--- src/rtl/xt_feed_ctl.sv ---
// rtl/xt_feed_ctl.sv - instruction queue feeding stg_xt with per-instruction uop expansion
`ifndef HBIT_ADDR
`define HBIT_ADDR 15
`endif
`ifndef HBIT_DATA
`define HBIT_DATA 31
`endif
`ifndef OPC_NOP
`define OPC_NOP 16'h0013
`endif

module xt_feed_ctl #(
    parameter int DEPTH = 2
) (
    input  logic                 iw_clk,
    input  logic                 iw_rst,
    input  logic                 iw_flush,
    input  logic                 iw_if_valid,
    input  logic [`HBIT_ADDR:0]  iw_if_pc,
    input  logic [`HBIT_DATA:0]  iw_if_instr,
    input  logic [2:0]           iw_if_len,
    output logic                 ow_if_ready,
    input  logic                 iw_xt_stall,
    output logic                 ow_xt_valid,
    output logic [`HBIT_ADDR:0]  ow_xt_pc,
    output logic [`HBIT_DATA:0]  ow_xt_instr,
    output logic [1:0]           ow_xt_idx,
    output logic                 ow_xt_last,
    output logic                 ow_busy
);

    localparam int AW = $clog2(DEPTH);
    localparam int CW = AW + 1;

    typedef enum logic {ST_IDLE, ST_EMIT} state_t;

    state_t                state_q, state_d;
    logic [CW-1:0]         count_q, count_d;
    logic [AW-1:0]         head_q, head_d;
    logic [AW-1:0]         tail_q, tail_d;
    logic [1:0]            idx_q, idx_d;
    logic [`HBIT_ADDR:0]   pc_q [DEPTH];
    logic [`HBIT_ADDR:0]   pc_d [DEPTH];
    logic [`HBIT_DATA:0]   instr_q [DEPTH];
    logic [`HBIT_DATA:0]   instr_d [DEPTH];
    // Lengths are kept as (len-1) so a 2-bit field covers 1..4 uops.
    logic [1:0]            lenm1_q [DEPTH];
    logic [1:0]            lenm1_d [DEPTH];

    logic [1:0]            if_lenm1;
    logic                  push;
    logic                  pop;
    logic                  at_last;

    always_comb begin
        case (iw_if_len)
            3'd0, 3'd1: if_lenm1 = 2'd0;
            3'd2:       if_lenm1 = 2'd1;
            3'd3:       if_lenm1 = 2'd2;
            default:    if_lenm1 = 2'd3;
        endcase
    end

    assign ow_if_ready = (count_q < CW'(DEPTH)) && !iw_rst && !iw_flush;
    assign push        = iw_if_valid && ow_if_ready;
    assign at_last     = (state_q == ST_EMIT) && (idx_q == lenm1_q[head_q]);
    assign pop         = at_last && !iw_xt_stall;

    always_comb begin
        state_d = state_q;
        count_d = count_q;
        head_d  = head_q;
        tail_d  = tail_q;
        idx_d   = idx_q;
        pc_d    = pc_q;
        instr_d = instr_q;
        lenm1_d = lenm1_q;

        if (iw_flush) begin
            count_d = '0;
            head_d  = '0;
            tail_d  = '0;
            idx_d   = '0;
        end else begin
            if (push) begin
                pc_d[tail_q]    = iw_if_pc;
                instr_d[tail_q] = iw_if_instr;
                lenm1_d[tail_q] = if_lenm1;
                tail_d          = tail_q + AW'(1);
            end
            if ((state_q == ST_EMIT) && !iw_xt_stall) begin
                if (at_last) begin
                    head_d = head_q + AW'(1);
                    idx_d  = 2'd0;
                end else begin
                    idx_d  = idx_q + 2'd1;
                end
            end
            case ({push, pop})
                2'b10:   count_d = count_q + CW'(1);
                2'b01:   count_d = count_q - CW'(1);
                default: count_d = count_q;
            endcase
        end

        state_d = (count_d != '0) ? ST_EMIT : ST_IDLE;
    end

    always_ff @(posedge iw_clk) begin
        if (iw_rst) begin
            state_q <= ST_IDLE;
            count_q <= '0;
            head_q  <= '0;
            tail_q  <= '0;
            idx_q   <= '0;
            for (int i = 0; i < DEPTH; i++) begin
                pc_q[i]    <= '0;
                instr_q[i] <= '0;
                lenm1_q[i] <= '0;
            end
        end else begin
            state_q <= state_d;
            count_q <= count_d;
            head_q  <= head_d;
            tail_q  <= tail_d;
            idx_q   <= idx_d;
            pc_q    <= pc_d;
            instr_q <= instr_d;
            lenm1_q <= lenm1_d;
        end
    end

    assign ow_xt_valid = (count_q != '0);
    assign ow_busy     = ow_xt_valid;
    assign ow_xt_pc    = ow_xt_valid ? pc_q[head_q] : '0;
    assign ow_xt_instr = ow_xt_valid ? instr_q[head_q] : {`OPC_NOP, 16'b0};
    assign ow_xt_idx   = ow_xt_valid ? idx_q : 2'd0;
    assign ow_xt_last  = ow_xt_valid && (idx_q == lenm1_q[head_q]);

endmodule

--- config.mk ---
export PLATFORM = ihp-sg13g2
export DESIGN_NAME = xt_feed_ctl
export DESIGN_NICKNAME = d
export VERILOG_FILES = /design/src/rtl/xt_feed_ctl.sv
export SDC_FILE = /design/constraint.sdc
export NUM_CORES = 1
export LEC_CHECK = 0
export ABC_CLOCK_PERIOD_IN_PS = 2500
export BUFFER_PORTS_ARGS = -buffer_cell sg13g2_buf_4
export CORE_AREA = 18 18 147 150
export CTS_BUF_LIST = sg13g2_buf_4
export DETAILED_ROUTE_END_ITERATION = 8
export DIE_AREA = 0 0 165 168
export PLACE_DENSITY = 0.95
export SYNTH_ARGS = -nofsm -noshare
export SYNTH_HDL_FRONTEND = slang
export SYNTH_SLANG_ARGS = --single-unit
--- constraint.sdc ---
create_clock -name iw_clk -period 2.5 [get_ports iw_clk]
set_input_delay 0.25 -clock iw_clk [delete_from_list [all_inputs] [get_ports iw_clk]]
set_output_delay 0.25 -clock iw_clk [all_outputs]
set_load 0.1 [all_outputs]
--- ihp-sg13g2_excerpts/config.mk ---
# Some lines of ihp-sg13g2/config.mk
# The design's config.mk overrides what is set with ?=.
export DONT_USE_CELLS += \
sg13g2_lgcp_1 \
sg13g2_sighold \
sg13g2_slgcp_1 \
sg13g2_dfrbp_2
export CORE_MARGIN ?= 17.5
export PLACE_DENSITY ?= 0.65
export MIN_ROUTING_LAYER    ?= Metal2
export MAX_ROUTING_LAYER    ?= Metal5
--- ihp-sg13g2_excerpts/tech.lef ---
# Some lines of ihp-sg13g2/lef/sg13g2_tech.lef
LAYER Metal2
  TYPE ROUTING ;
  DIRECTION VERTICAL ;
  PITCH 0.48 ;
  WIDTH 0.20 ;
END Metal2
LAYER Metal3
  TYPE ROUTING ;
  DIRECTION HORIZONTAL ;
  PITCH 0.42 ;
  WIDTH 0.20 ;
END Metal3
LAYER Metal4
  TYPE ROUTING ;
  DIRECTION VERTICAL ;
  PITCH 0.48 ;
  WIDTH 0.20 ;
END Metal4
LAYER Metal5
  TYPE ROUTING ;
  DIRECTION HORIZONTAL ;
  PITCH 0.42 ;
  WIDTH 0.20 ;
END Metal5
# Some lines of ihp-sg13g2/lef/sg13g2_stdcell.lef
SITE CoreSite
  CLASS CORE ;
  SIZE 0.48 BY 3.78 ;
END CoreSite
--- ihp-sg13g2_excerpts/setRC.tcl ---
# Some lines of ihp-sg13g2/setRC.tcl
# Resistance in kohm and capacitance in pF, per um of wire. Final timing uses extracted values instead.
set_layer_rc -layer Metal2 -resistance 2.53519E-03 -capacitance 1.69121E-04
set_layer_rc -layer Metal3 -resistance 1.54329E-03 -capacitance 1.82832E-04
set_layer_rc -layer Metal4 -resistance 6.31424E-04 -capacitance 1.66454E-04
set_layer_rc -layer Metal5 -resistance 6.84051E-04 -capacitance 8.57431E-05
set_wire_rc -signal -resistance 2.07259E-03 -capacitance 1.73072E-04
set_wire_rc -clock -resistance 2.48603E-03 -capacitance 1.44812E-04
--- ihp-sg13g2_excerpts/cells.lib ---
/* Excerpt of the cell library that the flow read, with its values unchanged. Cells: for some kinds
   of gate, the type with the most total area after synthesis (run 1). Some cells of the worst setup
   path after synthesis (run 1) are included. Delay tables are given for some arcs of that path, cut
   to the rows and columns near its slews and loads. Of an arc's conditions, only those that set its
   delay on the path are kept. Further tables are examples, with their first few index points only.
   Other cells, attributes and tables are omitted. */
/* ihp-sg13g2/lib/sg13g2_stdcell_typ_1p20V_25C.lib */
library (sg13g2_stdcell_typ_1p20V_25C) {
  delay_model : table_lookup;
  capacitive_load_unit (1,pf);
  leakage_power_unit : "1pW";
  time_unit : "1ns";
  voltage_unit : "1V";
  nom_temperature : 25;
  nom_voltage : 1.2;
  operating_conditions (sg13g2_stdcell_typ_1p20V_25C) {
    process : 1;
    temperature : 25;
    voltage : 1.2;
  }
  lu_table_template (TIMING_DELAY_7x7ds1) {
    variable_1 : input_net_transition;
    variable_2 : total_output_net_capacitance;
  }
  power_lut_template (passive_POWER_7x1ds1) {
    variable_1 : input_transition_time;
  }
  cell (sg13g2_a21oi_1) {
    area : 9.072;
    cell_leakage_power : 114.477;
    pin (Y) {
      direction : "output";
      function : "!((A1*A2)+B1)";
      max_capacitance : 0.3;
    }
    pin (A1) {
      direction : "input";
      capacitance : 0.00301392;
    }
    pin (A2) {
      direction : "input";
      capacitance : 0.00304949;
    }
    pin (B1) {
      direction : "input";
      capacitance : 0.00287829;
    }
  }
  cell (sg13g2_buf_1) {
    area : 7.2576;
    cell_leakage_power : 110.317;
    pin (X) {
      direction : "output";
      function : "A";
      max_capacitance : 0.3;
    }
    pin (A) {
      direction : "input";
      capacitance : 0.00226339;
    }
  }
  cell (sg13g2_buf_8) {
    area : 23.5872;
    pin (X) {
      direction : "output";
      function : "A";
      max_capacitance : 2.4;
      timing () {
        related_pin : "A";
        timing_sense : positive_unate;
        timing_type : combinational;
        cell_rise (TIMING_DELAY_7x7ds1) {
          index_1 ("0.0186, 0.0966");
          index_2 ("0.001, 0.1872");
          values ( \
            "0.0558704, 0.128711", \
            "0.0936785, 0.167695" \
          );
        }
      }
    }
    pin (A) {
      direction : "input";
      capacitance : 0.00856578;
    }
  }
  cell (sg13g2_dfrbpq_1) {
    area : 48.9888;
    cell_leakage_power : 510.516;
    pin (Q) {
      direction : "output";
      function : "IQ";
      max_capacitance : 0.3;
    }
    pin (CLK) {
      direction : "input";
      capacitance : 0.00276968;
      internal_power () {
        rise_power (passive_POWER_7x1ds1) {
          index_1 ("0.0186, 0.0966");
          values ( \
            "0.0110468, 0.0106605" \
          );
        }
      }
    }
    pin (D) {
      direction : "input";
      capacitance : 0.00141962;
    }
    pin (RESET_B) {
      direction : "input";
      capacitance : 0.00508666;
    }
    ff (IQ,IQN) {
      clear : "RESET_B'";
      clocked_on : "CLK";
      next_state : "D";
    }
  }
  cell (sg13g2_mux2_1) {
    area : 18.144;
    pin (X) {
      direction : "output";
      function : "(!S*A0)+(S*A1)";
      max_capacitance : 0.3;
      timing () {
        related_pin : "S";
        timing_sense : negative_unate;
        timing_type : combinational;
        when : "(A0 * !A1)";
        cell_fall (TIMING_DELAY_7x7ds1) {
          index_1 ("0.0186, 0.0966, 0.174");
          index_2 ("0.001, 0.0234, 0.039");
          values ( \
            "0.138607, 0.204684, 0.240811", \
            "0.171992, 0.237997, 0.274246", \
            "0.193266, 0.259153, 0.295551" \
          );
        }
      }
    }
    pin (A0) {
      direction : "input";
      capacitance : 0.00278055;
    }
    pin (A1) {
      direction : "input";
      capacitance : 0.00288461;
    }
    pin (S) {
      direction : "input";
      capacitance : 0.00505031;
    }
  }
  cell (sg13g2_nand2_1) {
    area : 7.2576;
    cell_leakage_power : 81.2456;
    pin (Y) {
      direction : "output";
      function : "!(A*B)";
      max_capacitance : 0.3;
    }
    pin (A) {
      direction : "input";
      capacitance : 0.00288593;
    }
    pin (B) {
      direction : "input";
      capacitance : 0.00297812;
    }
  }
  cell (sg13g2_nor3_1) {
    area : 9.072;
    pin (Y) {
      direction : "output";
      function : "!(A+B+C)";
      max_capacitance : 0.3;
      timing () {
        related_pin : "B";
        timing_sense : negative_unate;
        timing_type : combinational;
        cell_rise (TIMING_DELAY_7x7ds1) {
          index_1 ("0.174, 0.3294");
          index_2 ("0.0648, 0.108");
          values ( \
            "0.688677, 1.06671", \
            "0.743072, 1.12124" \
          );
        }
      }
    }
    pin (A) {
      direction : "input";
      capacitance : 0.00301098;
    }
    pin (B) {
      direction : "input";
      capacitance : 0.00302226;
    }
    pin (C) {
      direction : "input";
      capacitance : 0.00289876;
    }
  }
  cell (sg13g2_xnor2_1) {
    area : 14.5152;
    pin (Y) {
      direction : "output";
      function : "!(A^B)";
      max_capacitance : 0.3;
      timing () {
        related_pin : "B";
        timing_sense : positive_unate;
        timing_type : combinational;
        when : "A";
        cell_fall (TIMING_DELAY_7x7ds1) {
          index_1 ("0.0186, 0.0966");
          index_2 ("0.001, 0.0234, 0.039, 0.0648");
          values ( \
            "0.0719399, 0.16319, 0.226812, 0.332832", \
            "0.103958, 0.197621, 0.261463, 0.36738" \
          );
        }
      }
    }
    pin (A) {
      direction : "input";
      capacitance : 0.00562179;
    }
    pin (B) {
      direction : "input";
      capacitance : 0.00508831;
    }
  }
}
# Word-level counts from Yosys, hierarchy flattened
# Cells that the tools add are included.
# op_classes
addsub	5
magnitude_cmp	4
eq_ne	6
n_mux	26
bitwise	3
reduce_logical	18
# op_table
operator	count
2-to-1 mux 32 bit	5
2-to-1 mux 16 bit	5
bitwise mux 64 bit	1
bitwise mux 32 bit	1
demux 32 bit (select 1 bit)	1
demux 16 bit (select 1 bit)	1
2-to-1 mux 2 bit	7
logical AND 1 bit	8
== test 3 x 2 -> 1 bit (second input constant)	2
case mux 2 bit (3 select lines)	1
adder 2 x 1 -> 2 bit (second input constant)	2
bitwise mux 4 bit	1
greater-or-equal comparator 2 bit (second input constant)	2
NOT 1 -> 2 bit	2
case mux 2 bit (2 select lines)	1
AND reduction 2 bit	2
nonzero test 2 bit	2
OR reduction 2 bit	2
== test 3 x 1 -> 1 bit (second input constant)	1
zero test 1 bit	3
zero test 3 bit	1
adder 1 bit (second input constant)	2
demux 2 bit (select 1 bit)	1
== test 2 x 1 -> 1 bit (second input constant)	1
7 further kinds	7
# word_totals
regBits	107
inputBits	56
output_inout_bits	54
word_cells	73

# Longest topological paths before layout
# Gate-level depths: netlist (run 1).
# depth
depth_word	12
mapped_depth	7
ltp_nobuf	5

# Least setup slack after synthesis (run 1)
# OpenSTA, ideal clock, no wires.
# synth_timing
path_type	reg-to-output
startpoint	register head_q
endpoint	output ow_xt_last
arrival_time_ps	1613
required_time_ps	2250
setup_slack_ps	637
stages_incl_launch_ff	5
path_buffers	1
cell_sequence	dfrbpq_1 -> buf_8 -> mux2_1 -> xnor2_1 -> nor3_1
# synth_between
elab_chain_cells	6
# synth_lines
item	line	rtl
from (decl)	39	logic [AW-1:0] head_q, head_d;
from (signal assigned)	113	head_q <= '0;
from (signal assigned)	124	head_q <= head_d;
NOT 1 -> 2 bit (not written as such)	138	assign ow_xt_last = ow_xt_valid && (idx_q == lenm1_q[head_q]);
2-to-1 mux 2 bit (not written as such) (3 in a row)	138	
== test 2 bit	138	
logical AND 1 bit	138	
to (decl)	28	output logic ow_xt_last,
# No other way between the ends. The select of a mux whose other input is x is not followed.

# Worst setup path after layout (run 1)
# layout_timing
startpoint	register head_q
endpoint	output ow_xt_pc[11]
# layout_between
elab_chain_cells	5
# layout_lines
item	line	rtl
NOT 1 -> 2 bit (not written as such)	135	assign ow_xt_pc = ow_xt_valid ? pc_q[head_q] : '0;
2-to-1 mux 16 bit (not written as such) (3 in a row)	135	
2-to-1 mux 16 bit	135	
to (decl)	25	output logic [`HBIT_ADDR:0] ow_xt_pc,
# No other way between the ends. The select of a mux whose other input is x is not followed.

# The excerpt's cells in the synthesized netlist (run 1)
# synth_cells_by_type
lib_cell	count	area_um2
dfrbpq_1	107	5241.8
nand2_1	243	1763.6
a21oi_1	143	1297.3
buf_1	29	210.5
xnor2_1	5	72.6
mux2_1	3	54.4
nor3_1	6	54.4
buf_8	1	23.6
types not in the excerpt (24)	135	1308.1
all cells	672	10026.3

# Cell delays on the worst setup path before layout (run 1)
# OpenSTA, ideal clock, no wires.
# synth_path_start
path_type	reg-to-output
launch_clock_arrival_ns	0.0000
# synth_arcs
lib_cell	arc	edge_in_out	input_slew_ns	fanout	output_load_pF	cell_delay_ns	out_arrival_ns
dfrbpq_1	CLK->Q	rise->rise	0.0000	1	0.0087	0.1698	0.1698
buf_8	A->X	rise->rise	0.0467	10	0.0285	0.0803	0.2501
mux2_1	S->X	rise->fall	0.0289	2	0.0101	0.1700	0.4200
xnor2_1	B->Y	fall->fall	0.0554	7	0.0275	0.1961	0.6162
nor3_1	B->Y	fall->rise	0.1758	1	0.1000	0.9973	1.6135
# synth_capture
arrival_time_ns	1.6135
required_time_ns	2.2500
setup_slack_ns	0.6365

==> results.txt, run 1 <==
The half-perimeter wire length after placement is 16.9 mm. In this run the register-to-register setup slack is 0.98 ns. Setup repair after global routing left no endpoint under its margin. The required time at the endpoint of the critical path came out at between 2 and 2.5 ns. The max-cap violation count came out at 0.

From synthesis to final layout, the design area changed by 26.1%. The cell row count is 34. The shortest period the worst path allows came out at roughly 2.0 ns. Based on the critical path, the design can be clocked at up to 508 MHz. CTS placed an instance of sg13g2_buf_4 at the clock tree root. The worst setup path is launched from a flip-flop. The first detailed-routing pass ran for 5 iterations. The clock latency on the worst-skew pair is 0.29 ns.

The number of register bits inferred by synthesis came out at 107. The sequential element share of the synthesized area is 52.3%. After global routing the overflow that remains totals 0. The number of buffers created by CTS came out at 17.

The fraction of synthesized cell area taken by the top area cell type is 52.3%. The wire length of the first global-routing pass is 33.8 mm. The final route contains roughly 5200 vias. The number of slew-limit violations in the final report came out at 0.

Setup violations remaining at the end of the flow were counted as 0. Entering global routing, the biggest net connects 17 pins. Sorting the synthesized cells by area gives the leading types as sg13g2_dfrbpq_1, sg13g2_nand2_1, sg13g2_a21oi_1, sg13g2_nand2b_1, sg13g2_buf_1. The final period utilization came out at 78.7%. The number of buffer cells added on primary ports is 109. After filler insertion, the fill cell instance count of the layout stands at about 750. The final clock skew is 0.0105 ns. Grouping stages by cell kind, the critical path spends the most delay in buffers and inverters. The switching part of the total is 17.3%. The slowest stage of the critical path belongs to the cell sg13g2_dfrbpq_1. In this run the standard cell core region covers ~17000 um2.

The slew at the pin closest to its max-slew limit came out at 0.345 ns. The number of stages on the worst setup path came out at 7. Counting stages on the worst path, the most repeated cell is sg13g2_buf_1.

The horizontal die dimension is 165 um. The setup path with the least slack is of type flip-flop to output port. The checks that failed: max-fanout violations. The initial antenna violation count came out at 0. For this design the ratio of total power to cell area is between 200 and 300 nW/um2. The number of max-fanout violations in the final report was 1.

The number of nets in the layout came out at 974. The number of I/O pins came out at 110. The clock-pin slew reported for the worst setup and hold paths after clock tree synthesis came out at 0.06 ns.

The final-layout setup total negative slack came out at 0 ns. In the final layout, the share of cells above drive strength 1 is 14.4%. The highest ir drop seen on vdd is ~0.0043 V. The delay contributed by the slowest stage of the critical path is 0.29 ns. The height of the die came out at 168 um. The total die area is 27700 um2. The mean post-synth cell area is 14.9 um2. The largest buffer count on any clock path is 2. The worst hold path belongs to the class input pin to flip-flop. The number of resized instances in the post-cts repair step is 0. Counting instances in the post-synthesis netlist gives the leading cell types as sg13g2_nand2_1, sg13g2_a21oi_1, sg13g2_dfrbpq_1, sg13g2_nand2b_1, sg13g2_buf_1. The hold buffer count at CTS came out at 0. The biggest area contributor in the post-synthesis netlist is sg13g2_dfrbpq_1. In this run the critical register-to-register path is launched from count_q[1]. The length in cells of the worst reg-to-reg path came out at 7.

The total inserted antenna cells came out at 0. The number of buffers and inverters on the critical path is 5. Tracing the worst setup path back leads to its startpoint at head_q. The tree built by TritonCTS fans out to 107 sinks. Internal power comes to 2.71 mW. The total of warnings raised by yosys came out at 1. The number of H-tree levels came out at 4. The number of global-route vias before repair came out at 5211.

Once detail routing completed, the nets flagged for antenna violations numbered 0. The number of distinct library cells after synthesis is 32. Among all flip-flop cells after synthesis, the most frequent one is sg13g2_dfrbpq_1. In this run the worst path has a maximum fanout of 8.

The instance count after placement with tap cells included is 899. The starting utilization of the core area came out at 60.6%. The DRC violation total after the first TritonRoute iteration came out at 356. The register area is 5240 um2. Summed over all layers, the routed wires come to 21.0 mm. The endpoint identified for the worst register-to-register timing path is pc_q[9]. Post-CTS timing repair inserted 0 buffers for setup. The sequential share of power is 72.3%. The flow ran to the end, but the final reports show violations. The routed length per instance is roughly 23 um. The worst relative slew slack is a little under nine tenths. The switching power is 565 uW. The most repeated cell in the gate-level netlist after synthesis is sg13g2_nand2_1. Summing all multi-input logic gate instances after layout gives about 4200 um2. Using the TritonRoute via totals, the vias-per-cell ratio works out to 5.60. The remaining routing DRC violations is 0. The placer's final routability congestion estimate came out at 0.510. At the worst endpoint, the arrival time is 1.72 ns. TritonCTS built the clock tree. The critical path goes through buf_1, buf_1, buf_1, buf_1, nand2_1, a21oi_1, buf_4. During tapcell insertion the tool placed 0 well taps. The global routing usage summed across all routing layers came out at a little over a tenth. The hold violation total from the final report is 0. The worst setup path endpoint is ow_xt_pc[11]. The leakage power is 310 nW. The clock power share is 18.9%. The cell area after synthesis is between 10000 and 15000 um2. The count of placed standard cells in the final layout, fillers left out is 921. The worst setup path is captured at an output port. The part of the total power dissipated in combinational logic is 8.8%. The count of mapped cells out of synthesis is 672.
==> registers in the layout (all words and copies together), names as in the netlist <==
register / count
count_q: 2
instr_q: 64
idx_q: 2
pc_q: 32
tail_q: 1
head_q: 1
state_q: 1
lenm1_q: 4
==> routing by layer <==
layer   routed length, um  GRT usage [%]
Metal4                978              0
Metal2              11700           28.8
Metal3               8350           14.5
Metal5                  0              0
==> worst min-delay path by stage <==
stage	from	endpoint	slack [ns]	cells past startpoint
after floorplan	instr_q[17]	instr_q[17]	0.28	2
after global placement	instr_q[14]	instr_q[14]	0.28	2
after detailed placement	instr_q[5]	instr_q[5]	0.29	2
after CTS	iw_rst	instr_q[14]	0.09	2
after global routing	iw_rst	instr_q[14]	0.08	2
final	iw_rst	instr_q[14]	0.11	2
==> placed cells by master, fill, tap and decap left out, drive strengths merged <==
cell,count
nor3,7
a221oi,1
a21oi,143
nand2,243
and2,4
buf,195
tiehi,107
dfrbpq,107
mux2,4
inv,9
nand3,6
xnor2,5
nand4,2
or2,1
nor2,17
and3,3
nor4,4
nor2b,2
o21ai,4
xor2,1
nand2b,49
nand3b,3
a21o,3
a22oi,1
==> power by group through the flow <==
stage | registers, mW | clock network [mW] | logic (mW)
after detailed placement | 2.40 | 0 | 0.283
final | 2.37 | 0.617 | 0.289
after floorplan | 2.39 | 0 | 0.176
after CTS | 2.36 | 0.628 | 0.285
after global routing | 2.36 | 0.692 | 0.315
after global placement | 2.40 | 0 | 0.276
==> final cells by class <==
class | count | share of cell area, %
clock buffers | 17 | 1.95
clock inverters | 5 | 0.215
inverters | 4 | 0.172
multi-input cells | 503 | 33.6
flip-flops and latches | 107 | 41.4
tie cells | 107 | 6.14
repair buffers | 178 | 16.5
==> cell families (layout without fill, tap and decap cells) <==
kind of cell | Yosys count | after routing | synth area share, %
buffers and inverters | 61 | 204 | 5.27
flip-flops | 107 | 107 | 52.3
multiplexers | 4 | 4 | 0.742
AND/OR/NAND/NOR | 341 | 341 | 26.8
AO/OA/AOI/OAI | 152 | 152 | 13.9
XOR/XNOR | 6 | 6 | 0.869
other | 1 | 107 | 0.0724
==> through the flow <==
| stage | utilization (%) | instance area, um2 | total power [mW] | setup slack, ns | hold slack [ns] |
|---|---|---|---|---|---|
| 2_1_floorplan | - | 10800 | 2.57 | 0.637 | 0.278 |
| 3_3_place_gp | 74.8 | 12400 | 2.67 | 0.849 | 0.285 |
| 3_5_place_dp | 74.8 | 12400 | 2.68 | 0.765 | 0.290 |
| 4_1_cts | 76.5 | 12600 | 3.28 | 0.520 | 0.0936 |
| 5_1_grt | 76.5 | 12600 | 3.37 | 0.348 | 0.0791 |
| 6_report | 76.5 | 12600 | 3.27 | 0.532 | 0.107 |
Note: power is estimated with default switching activity, not from simulation.
==> run 2, diff against run 1 <==
==> config.mk (replaced) <==
export PLATFORM = ihp-sg13g2
export DESIGN_NAME = xt_feed_ctl
export DESIGN_NICKNAME = d
export VERILOG_FILES = /design/src/rtl/xt_feed_ctl.sv
export SDC_FILE = /design/constraint.sdc
export NUM_CORES = 1
export LEC_CHECK = 0
export ABC_CLOCK_PERIOD_IN_PS = 2000
export BUFFER_PORTS_ARGS = -buffer_cell sg13g2_buf_4
export CORE_AREA = 18 18 152 155
export CTS_BUF_LIST = sg13g2_buf_4
export DETAILED_ROUTE_END_ITERATION = 8
export DIE_AREA = 0 0 170 173
export PLACE_DENSITY = 0.9
export SYNTH_ARGS = -nofsm -noshare
export SYNTH_HDL_FRONTEND = slang
export SYNTH_SLANG_ARGS = --single-unit
==> constraint.sdc (replaced) <==
create_clock -name iw_clk -period 2 [get_ports iw_clk]
set_input_delay 0.2 -clock iw_clk [delete_from_list [all_inputs] [get_ports iw_clk]]
set_output_delay 0.2 -clock iw_clk [all_outputs]
set_load 0.1 [all_outputs]
==> results.txt, run 2 (synthesized netlist as in run 1, its figures left out) <==
Leaving out fill and tap cells, the most frequent cell in the layout is sg13g2_nand2_1. The achievable clock frequency is 561 MHz. The flow ran to the end, but the final reports show violations.

The number of buffer and inverter stages on the critical path is 4. The clock latency on the worst-skew pair came out at 0.30 ns. The sequential cells in the finished layout cover a total of 5240 um2. The number of global-route vias before repair came out at 5116.

The clock tree from TritonCTS is done. Once the floorplan was initialized, standard cells occupied a little under three fifths of the core. Before CTS, the worst setup slack after placement is 0.526 ns.

The hold violation total from the final report came out at 0. The final antenna-violating net count came out at 0. In the final layout, the registers with the most flip-flops are instr_q (64), pc_q (32), lenm1_q (4).

The remaining global-route overflow is 0. Setup repair after global routing left no endpoint under its margin. The first global-routing pass estimated 32.3 mm of wire. The maximum number of pins on one net before global-route repair is 17. The tap cell count came out at 0. The delay contributed by the slowest stage of the critical path came out at 0.26 ns. The setup violation total in the final timing report is 0. The worst path setup slack after routing is about 0.22 ns. Of the cells placed in the final design, the portion with a size suffix greater than 1 is ~15%. Of all nets on the critical path, the largest fanout is 8. The slowest stage of the critical path belongs to the cell sg13g2_dfrbpq_1. Clock-pin slew was measured on the worst setup and hold paths at 0.06 ns. The slew at the pin closest to its max-slew limit is 0.420 ns. The total length of routed wires came out at 20.2 mm. The number of nets in the layout is 983. The horizontal die dimension is around 170 um. Counting stages on the worst path, the most repeated cell is sg13g2_buf_1. The number of resized instances in the post-cts repair step is 0. The highest ir drop seen on vdd came out at a little over 0.006 V. The floorplan step defined a core boundary enclosing roughly 18000 um2.

The worst relative slew slack is ~83%. The register with the most flip-flops in the final layout is instr_q. In the final layout, the multi-input gates occupy 4250 um2. Counting every sink on the clock net gives 107. The height of the die is 173 um.

The number of slew-limit violations in the final report came out at 0. The global routing usage summed across all routing layers is 9.32%. Among cell families on the critical path, the largest total delay comes from buffers and inverters. The number of detailed-route iterations in the first pass is 4. The class of the most critical setup path is flip-flop to output port.

The number of max-fanout violations in the final report is 1. The required time at the endpoint of the critical path came out at 1.80 ns. The hold buffer count at CTS came out at 0. The final period utilization is between 80% and 90%.

The checks that failed: max-fanout violations. During I/O placement, the number of pins put on the boundary was 110. The classification of the worst-slack hold path is input pin to flip-flop.

The worst setup path is launched from a flip-flop. The wire-length estimate of the detail-placed layout is 16.3 mm. In the layout the commonest cells are sg13g2_nand2_1, sg13g2_a21oi_1, sg13g2_buf_4.

The number of H-tree levels is 4. In the final timing run, aggregate negative setup slack is 0 ns. The arrival time at the worst endpoint came out at between 1.5 and 2 ns.

The routed length per instance is about 22 um. The remaining routing DRC violations is 0. The number of flip-flops under the largest register name came out at 64. The kind of capture point of the worst setup path is an output port. The total die area is 29400 um2. For this design the ratio of total power to cell area is 321 nW/um2. The worst path needs between 1.5 and 2 ns of the cycle, external delays included.

The clock root buffer is sg13g2_buf_4. In this run the tool buffered the top-level ports with 109 buffer cells. The layout filler cell count came out at 901. Across the run, the number of max-cap violations was 0. The DRC violation total after the first TritonRoute iteration is 232. The area growth from synthesis to layout is 27.2%. The final clock skew came out at 0.00822 ns. The initial antenna violation count came to 0. The cell row count is 36. 0 antenna diodes ended up in the layout. The leakage power is 397 nW. Traced cell by cell, the critical path runs through nor2_2, buf_2, buf_1, buf_1, a21oi_1, buf_4.

The via density per instance is roughly 5.3. Buffers added to address setup during post-CTS repair amount to 0. The number of buffers created by CTS is 17. Routability-driven placement finished with a final weighted congestion of around 0.51. The via count of the routed design came out at 4961. The clock passes through at most 2 buffers.
run 2: changes by cell type in the layout (fill, tap and decap cells not counted):
| cell | change |
|---|---|
| sg13g2_buf_1 | -1 |
| sg13g2_buf_2 | +7 |
| sg13g2_buf_4 | +2 |
| sg13g2_buf_8 | +1 |
run 2: final timing paths:
check	startpoint	end	slack [ns]	cells after the start
min reg2reg	instr_q[20]	instr_q[20]	0.30	2
max	count_q[1]	ow_xt_pc[13]	0.22	6
min	iw_rst	instr_q[44]	0.06	2
max reg2reg	count_q[1]	pc_q[13]	0.63	6
run 2: per-layer routing:
layer | global-route usage, % | wire length, um | vias to the layer above
Metal1 | - | - | 2668
Metal2 | 24.7 | 11200 | 2176
Metal3 | 13.4 | 8180 | 114
Metal4 | 0.485 | 700 | 3
Metal5 | 0 | 30 | -
run 2: power breakdown:
part,internal [mW],switching [mW]
clock network,0.319,0.456
registers,2.94,0.0173
logic,0.131,0.234
run 2: stage by stage:
| step | power [mW] | cell area [um2] | util [%] | hold slack, ns | cells |
|---|---|---|---|---|---|
| floorplan | 3.21 | 10800 | - | 0.278 | 778 |
| global placement | 3.35 | 12500 | 68.7 | 0.285 | 908 |
| detailed placement | 3.36 | 12500 | 68.7 | 0.290 | 908 |
| CTS | 4.11 | 12800 | 70.3 | 0.0440 | 930 |
| global route | 4.21 | 12800 | 70.3 | 0.0223 | 930 |
| finish | 4.10 | 12800 | 70.3 | 0.0569 | 930 |
run 2: final cells by class:
type	count	share of cell area, %
Clock inverter	5	0.213
Multi-Input combinational cell	503	33.3
Clock buffer	17	1.93
Timing Repair Buffer	187	17.2
Tie cell	107	6.09
Sequential cell	107	41.1
Inverter	4	0.171
run 2: worst reg2reg max path, stage by stage, from the launching register on:
cell	delay, ns
sg13g2_dfrbpq_1	0.26
sg13g2_nor2b_2	0.14
sg13g2_nand3_1	0.37
sg13g2_buf_4	0.20
sg13g2_buf_1	0.12
sg13g2_nand2_1	0.06
sg13g2_a21oi_1	0.08
==> run 3, diff against run 2 <==
==> config.mk (replaced) <==
export PLATFORM = ihp-sg13g2
export DESIGN_NAME = xt_feed_ctl
export DESIGN_NICKNAME = d
export VERILOG_FILES = /design/src/rtl/xt_feed_ctl.sv
export SDC_FILE = /design/constraint.sdc
export NUM_CORES = 1
export LEC_CHECK = 0
export CORE_AREA = 18 18 145 148
export CTS_BUF_LIST = sg13g2_buf_4
export DETAILED_ROUTE_END_ITERATION = 8
export DIE_AREA = 0 0 163 166
export DONT_BUFFER_PORTS = 1
export PLACE_DENSITY = 0.9
export SKIP_CTS_REPAIR_TIMING = 1
export SYNTH_ARGS = -nofsm -noshare
export SYNTH_HDL_FRONTEND = slang
export SYNTH_SLANG_ARGS = --single-unit
==> results.txt, run 3 (synthesized netlist as in run 1, its figures left out) <==
The worst hold slack after final layout came out at -0.0292 ns. The number of H-tree levels is 4. The horizontal die dimension came out at 163 um. Setup violations remaining at the end of the flow were counted as 0.

The worst setup path is launched from a flip-flop. The final clock skew is 0.00870 ns. The core region is 16300 um2. The classification of the worst-slack hold path is input pin to flip-flop. The number of I/O pins came out at 110.

The height of the die came out at 166 um. The initial antenna violation count is 0. Summing all multi-input logic gate instances after layout gives roughly 4200 um2.

Summing all non-filler instances in the final layout gives an area of 12100 um2. The floorplan has 34 rows. The wire length of the first global-routing pass is 32.0 mm. The class of the most critical setup path is flip-flop to output port. The achievable clock frequency is 550 MHz.

The via count of the routed design is 5099. The layout filler cell count came out at 752. Input and output buffers added on the ports amount to 0. The hold violation total from the final report is 11. The number of detailed-route iterations in the first pass came out at 4.

The shortest period the worst path allows is 1.82 ns. The tool flagged a number of max-cap violations equal to 0. Wires add up to 21.0 mm. The total inserted antenna cells came out at 0. In this run the tightest slew margin relative to its limit is 82.5%. The share of cells above drive strength 1 came out at 5.03%.

The clock root buffer is sg13g2_buf_4. The top fanout value on the critical path is 8. The area growth from synthesis to layout is 20.3%. After the flow finishes, the layout carries non-filler instances totaling 894. The most common cell after layout, fill and taps aside is sg13g2_nand2_1. The instance count after placement with tap cells included is 835.

The kind of capture point of the worst setup path is an output port. The routed length per instance came out at 23.5 um. The final cell utilization of the core is 74.1%. The number of max-fanout violations in the final report was 1.

The standard cell area after detailed placement is 11200 um2. The power per cell area came out at 335 nW/um2. The slew at the pin closest to its max-slew limit came out at about 0.44 ns. In the final layout, the registers with the most flip-flops are instr_q (64), pc_q (32), lenm1_q (4). The placer's final routability congestion estimate is 0.511. Setup slack closes at ~0.18 ns. The remaining global-route overflow is 0. The largest register by flop count is instr_q. The largest buffer count on any clock path came out at 2. Dividing the detail-routed via count by the number of cells gives 5.70.

The number of global-route vias before repair came out at 4688. The final antenna-violating net count came out at 0. In the layout the commonest cells are sg13g2_nand2_1, sg13g2_a21oi_1, sg13g2_dfrbpq_1, sg13g2_tiehi, sg13g2_buf_1. The power consumption came out at 4.04 mW. For the worst-skew pair, the clock arrives at the later sink with an insertion delay of just under 0.3 ns.

The starting utilization of the core area is 61.6%. Setup repair after global routing left no endpoint under its margin. The tap cell count came out at 0.

The total die area is 27100 um2. The register area came out at 5240 um2. For this run, design rule violations remaining after detail routing come to 0.

The clock tree from TritonCTS is done. The final period utilization is 90.9%. The arrival time at the worst endpoint came out at around 1.6 ns.

The first routing iteration left between 300 and 400 violations. The maximum number of pins on one net before global-route repair came out at 103. For the worst setup path, the data required time is 1.80 ns.

The number of flip-flops under the largest register name is 64. The wire-length estimate of the detail-placed layout is 15.6 mm. The number of slew-limit violations in the final report is 0.

The highest ir drop seen on vdd is 0.00580 V. Setup total negative slack on the finished layout was measured at 0 ns. In the final design database the tool counted 947 nets.

At the placement stage, the worst setup path has a slack of between 0.5 and 0.6 ns. The clock-pin slew reported for the worst setup and hold paths after clock tree synthesis came out at 0.06 ns. The number of sinks on the clock net came out at between 100 and 150. The global routing usage summed across all routing layers came out at between 10 and 15%.

The number of buffers created by CTS came out at 17. The checks that failed: negative hold slack, max-fanout violations. The run finished, with violations left. The leakage power came out at around 320 nW.
## run 3: final timing paths
| check | startpoint | to | slack [ns] | depth (start not counted) |
|---|---|---|---|---|
| max reg2reg | count_q[1] | instr_q[27] | 0.57 | 6 |
| min reg2reg | pc_q[22] | pc_q[22] | 0.30 | 2 |
| min | iw_rst | instr_q[47] | -0.03 | 1 |
| max | head_q | ow_xt_instr[3] | 0.18 | 7 |
## run 3: final cells by class
| class | count | share of cell area, % |
|---|---|---|
| clock inverter | 5 | 0.226 |
| clock buffer | 17 | 2.05 |
| inverter | 4 | 0.180 |
| multi-input combinational | 503 | 35.2 |
| sequential | 107 | 43.4 |
| timing repair buffer | 151 | 12.5 |
| tie | 107 | 6.44 |
## run 3: where the power goes
| part | switching [mW] | total, mW | internal, mW |
|---|---|---|---|
| Combinational | 0.209 | 0.312 | 0.103 |
| Clock | 0.453 | 0.772 | 0.319 |
| Sequential | 0.0178 | 2.96 | 2.94 |
| Total | 0.679 | 4.04 | 3.36 |
## run 3: critical path: stages, from the launching register on
cell and delay [ns]:
sg13g2_dfrbpq_1 0.23, sg13g2_buf_1 0.17, sg13g2_buf_1 0.16, sg13g2_buf_1 0.16, sg13g2_buf_1 0.17, sg13g2_nand2_1 0.09, sg13g2_a21oi_1 0.10, sg13g2_buf_2 0.24
## run 3: routing by layer
layer   wire [um]  vias to the layer above  share of wire, %  GRT usage (%)
Metal5          0                        -                 0              0
Metal4       1120                        0               5.3         0.0163
Metal1          -                     2591                 -              -
Metal2      12000                     2295                57           28.6
Metal3       7930                      213                38           13.4
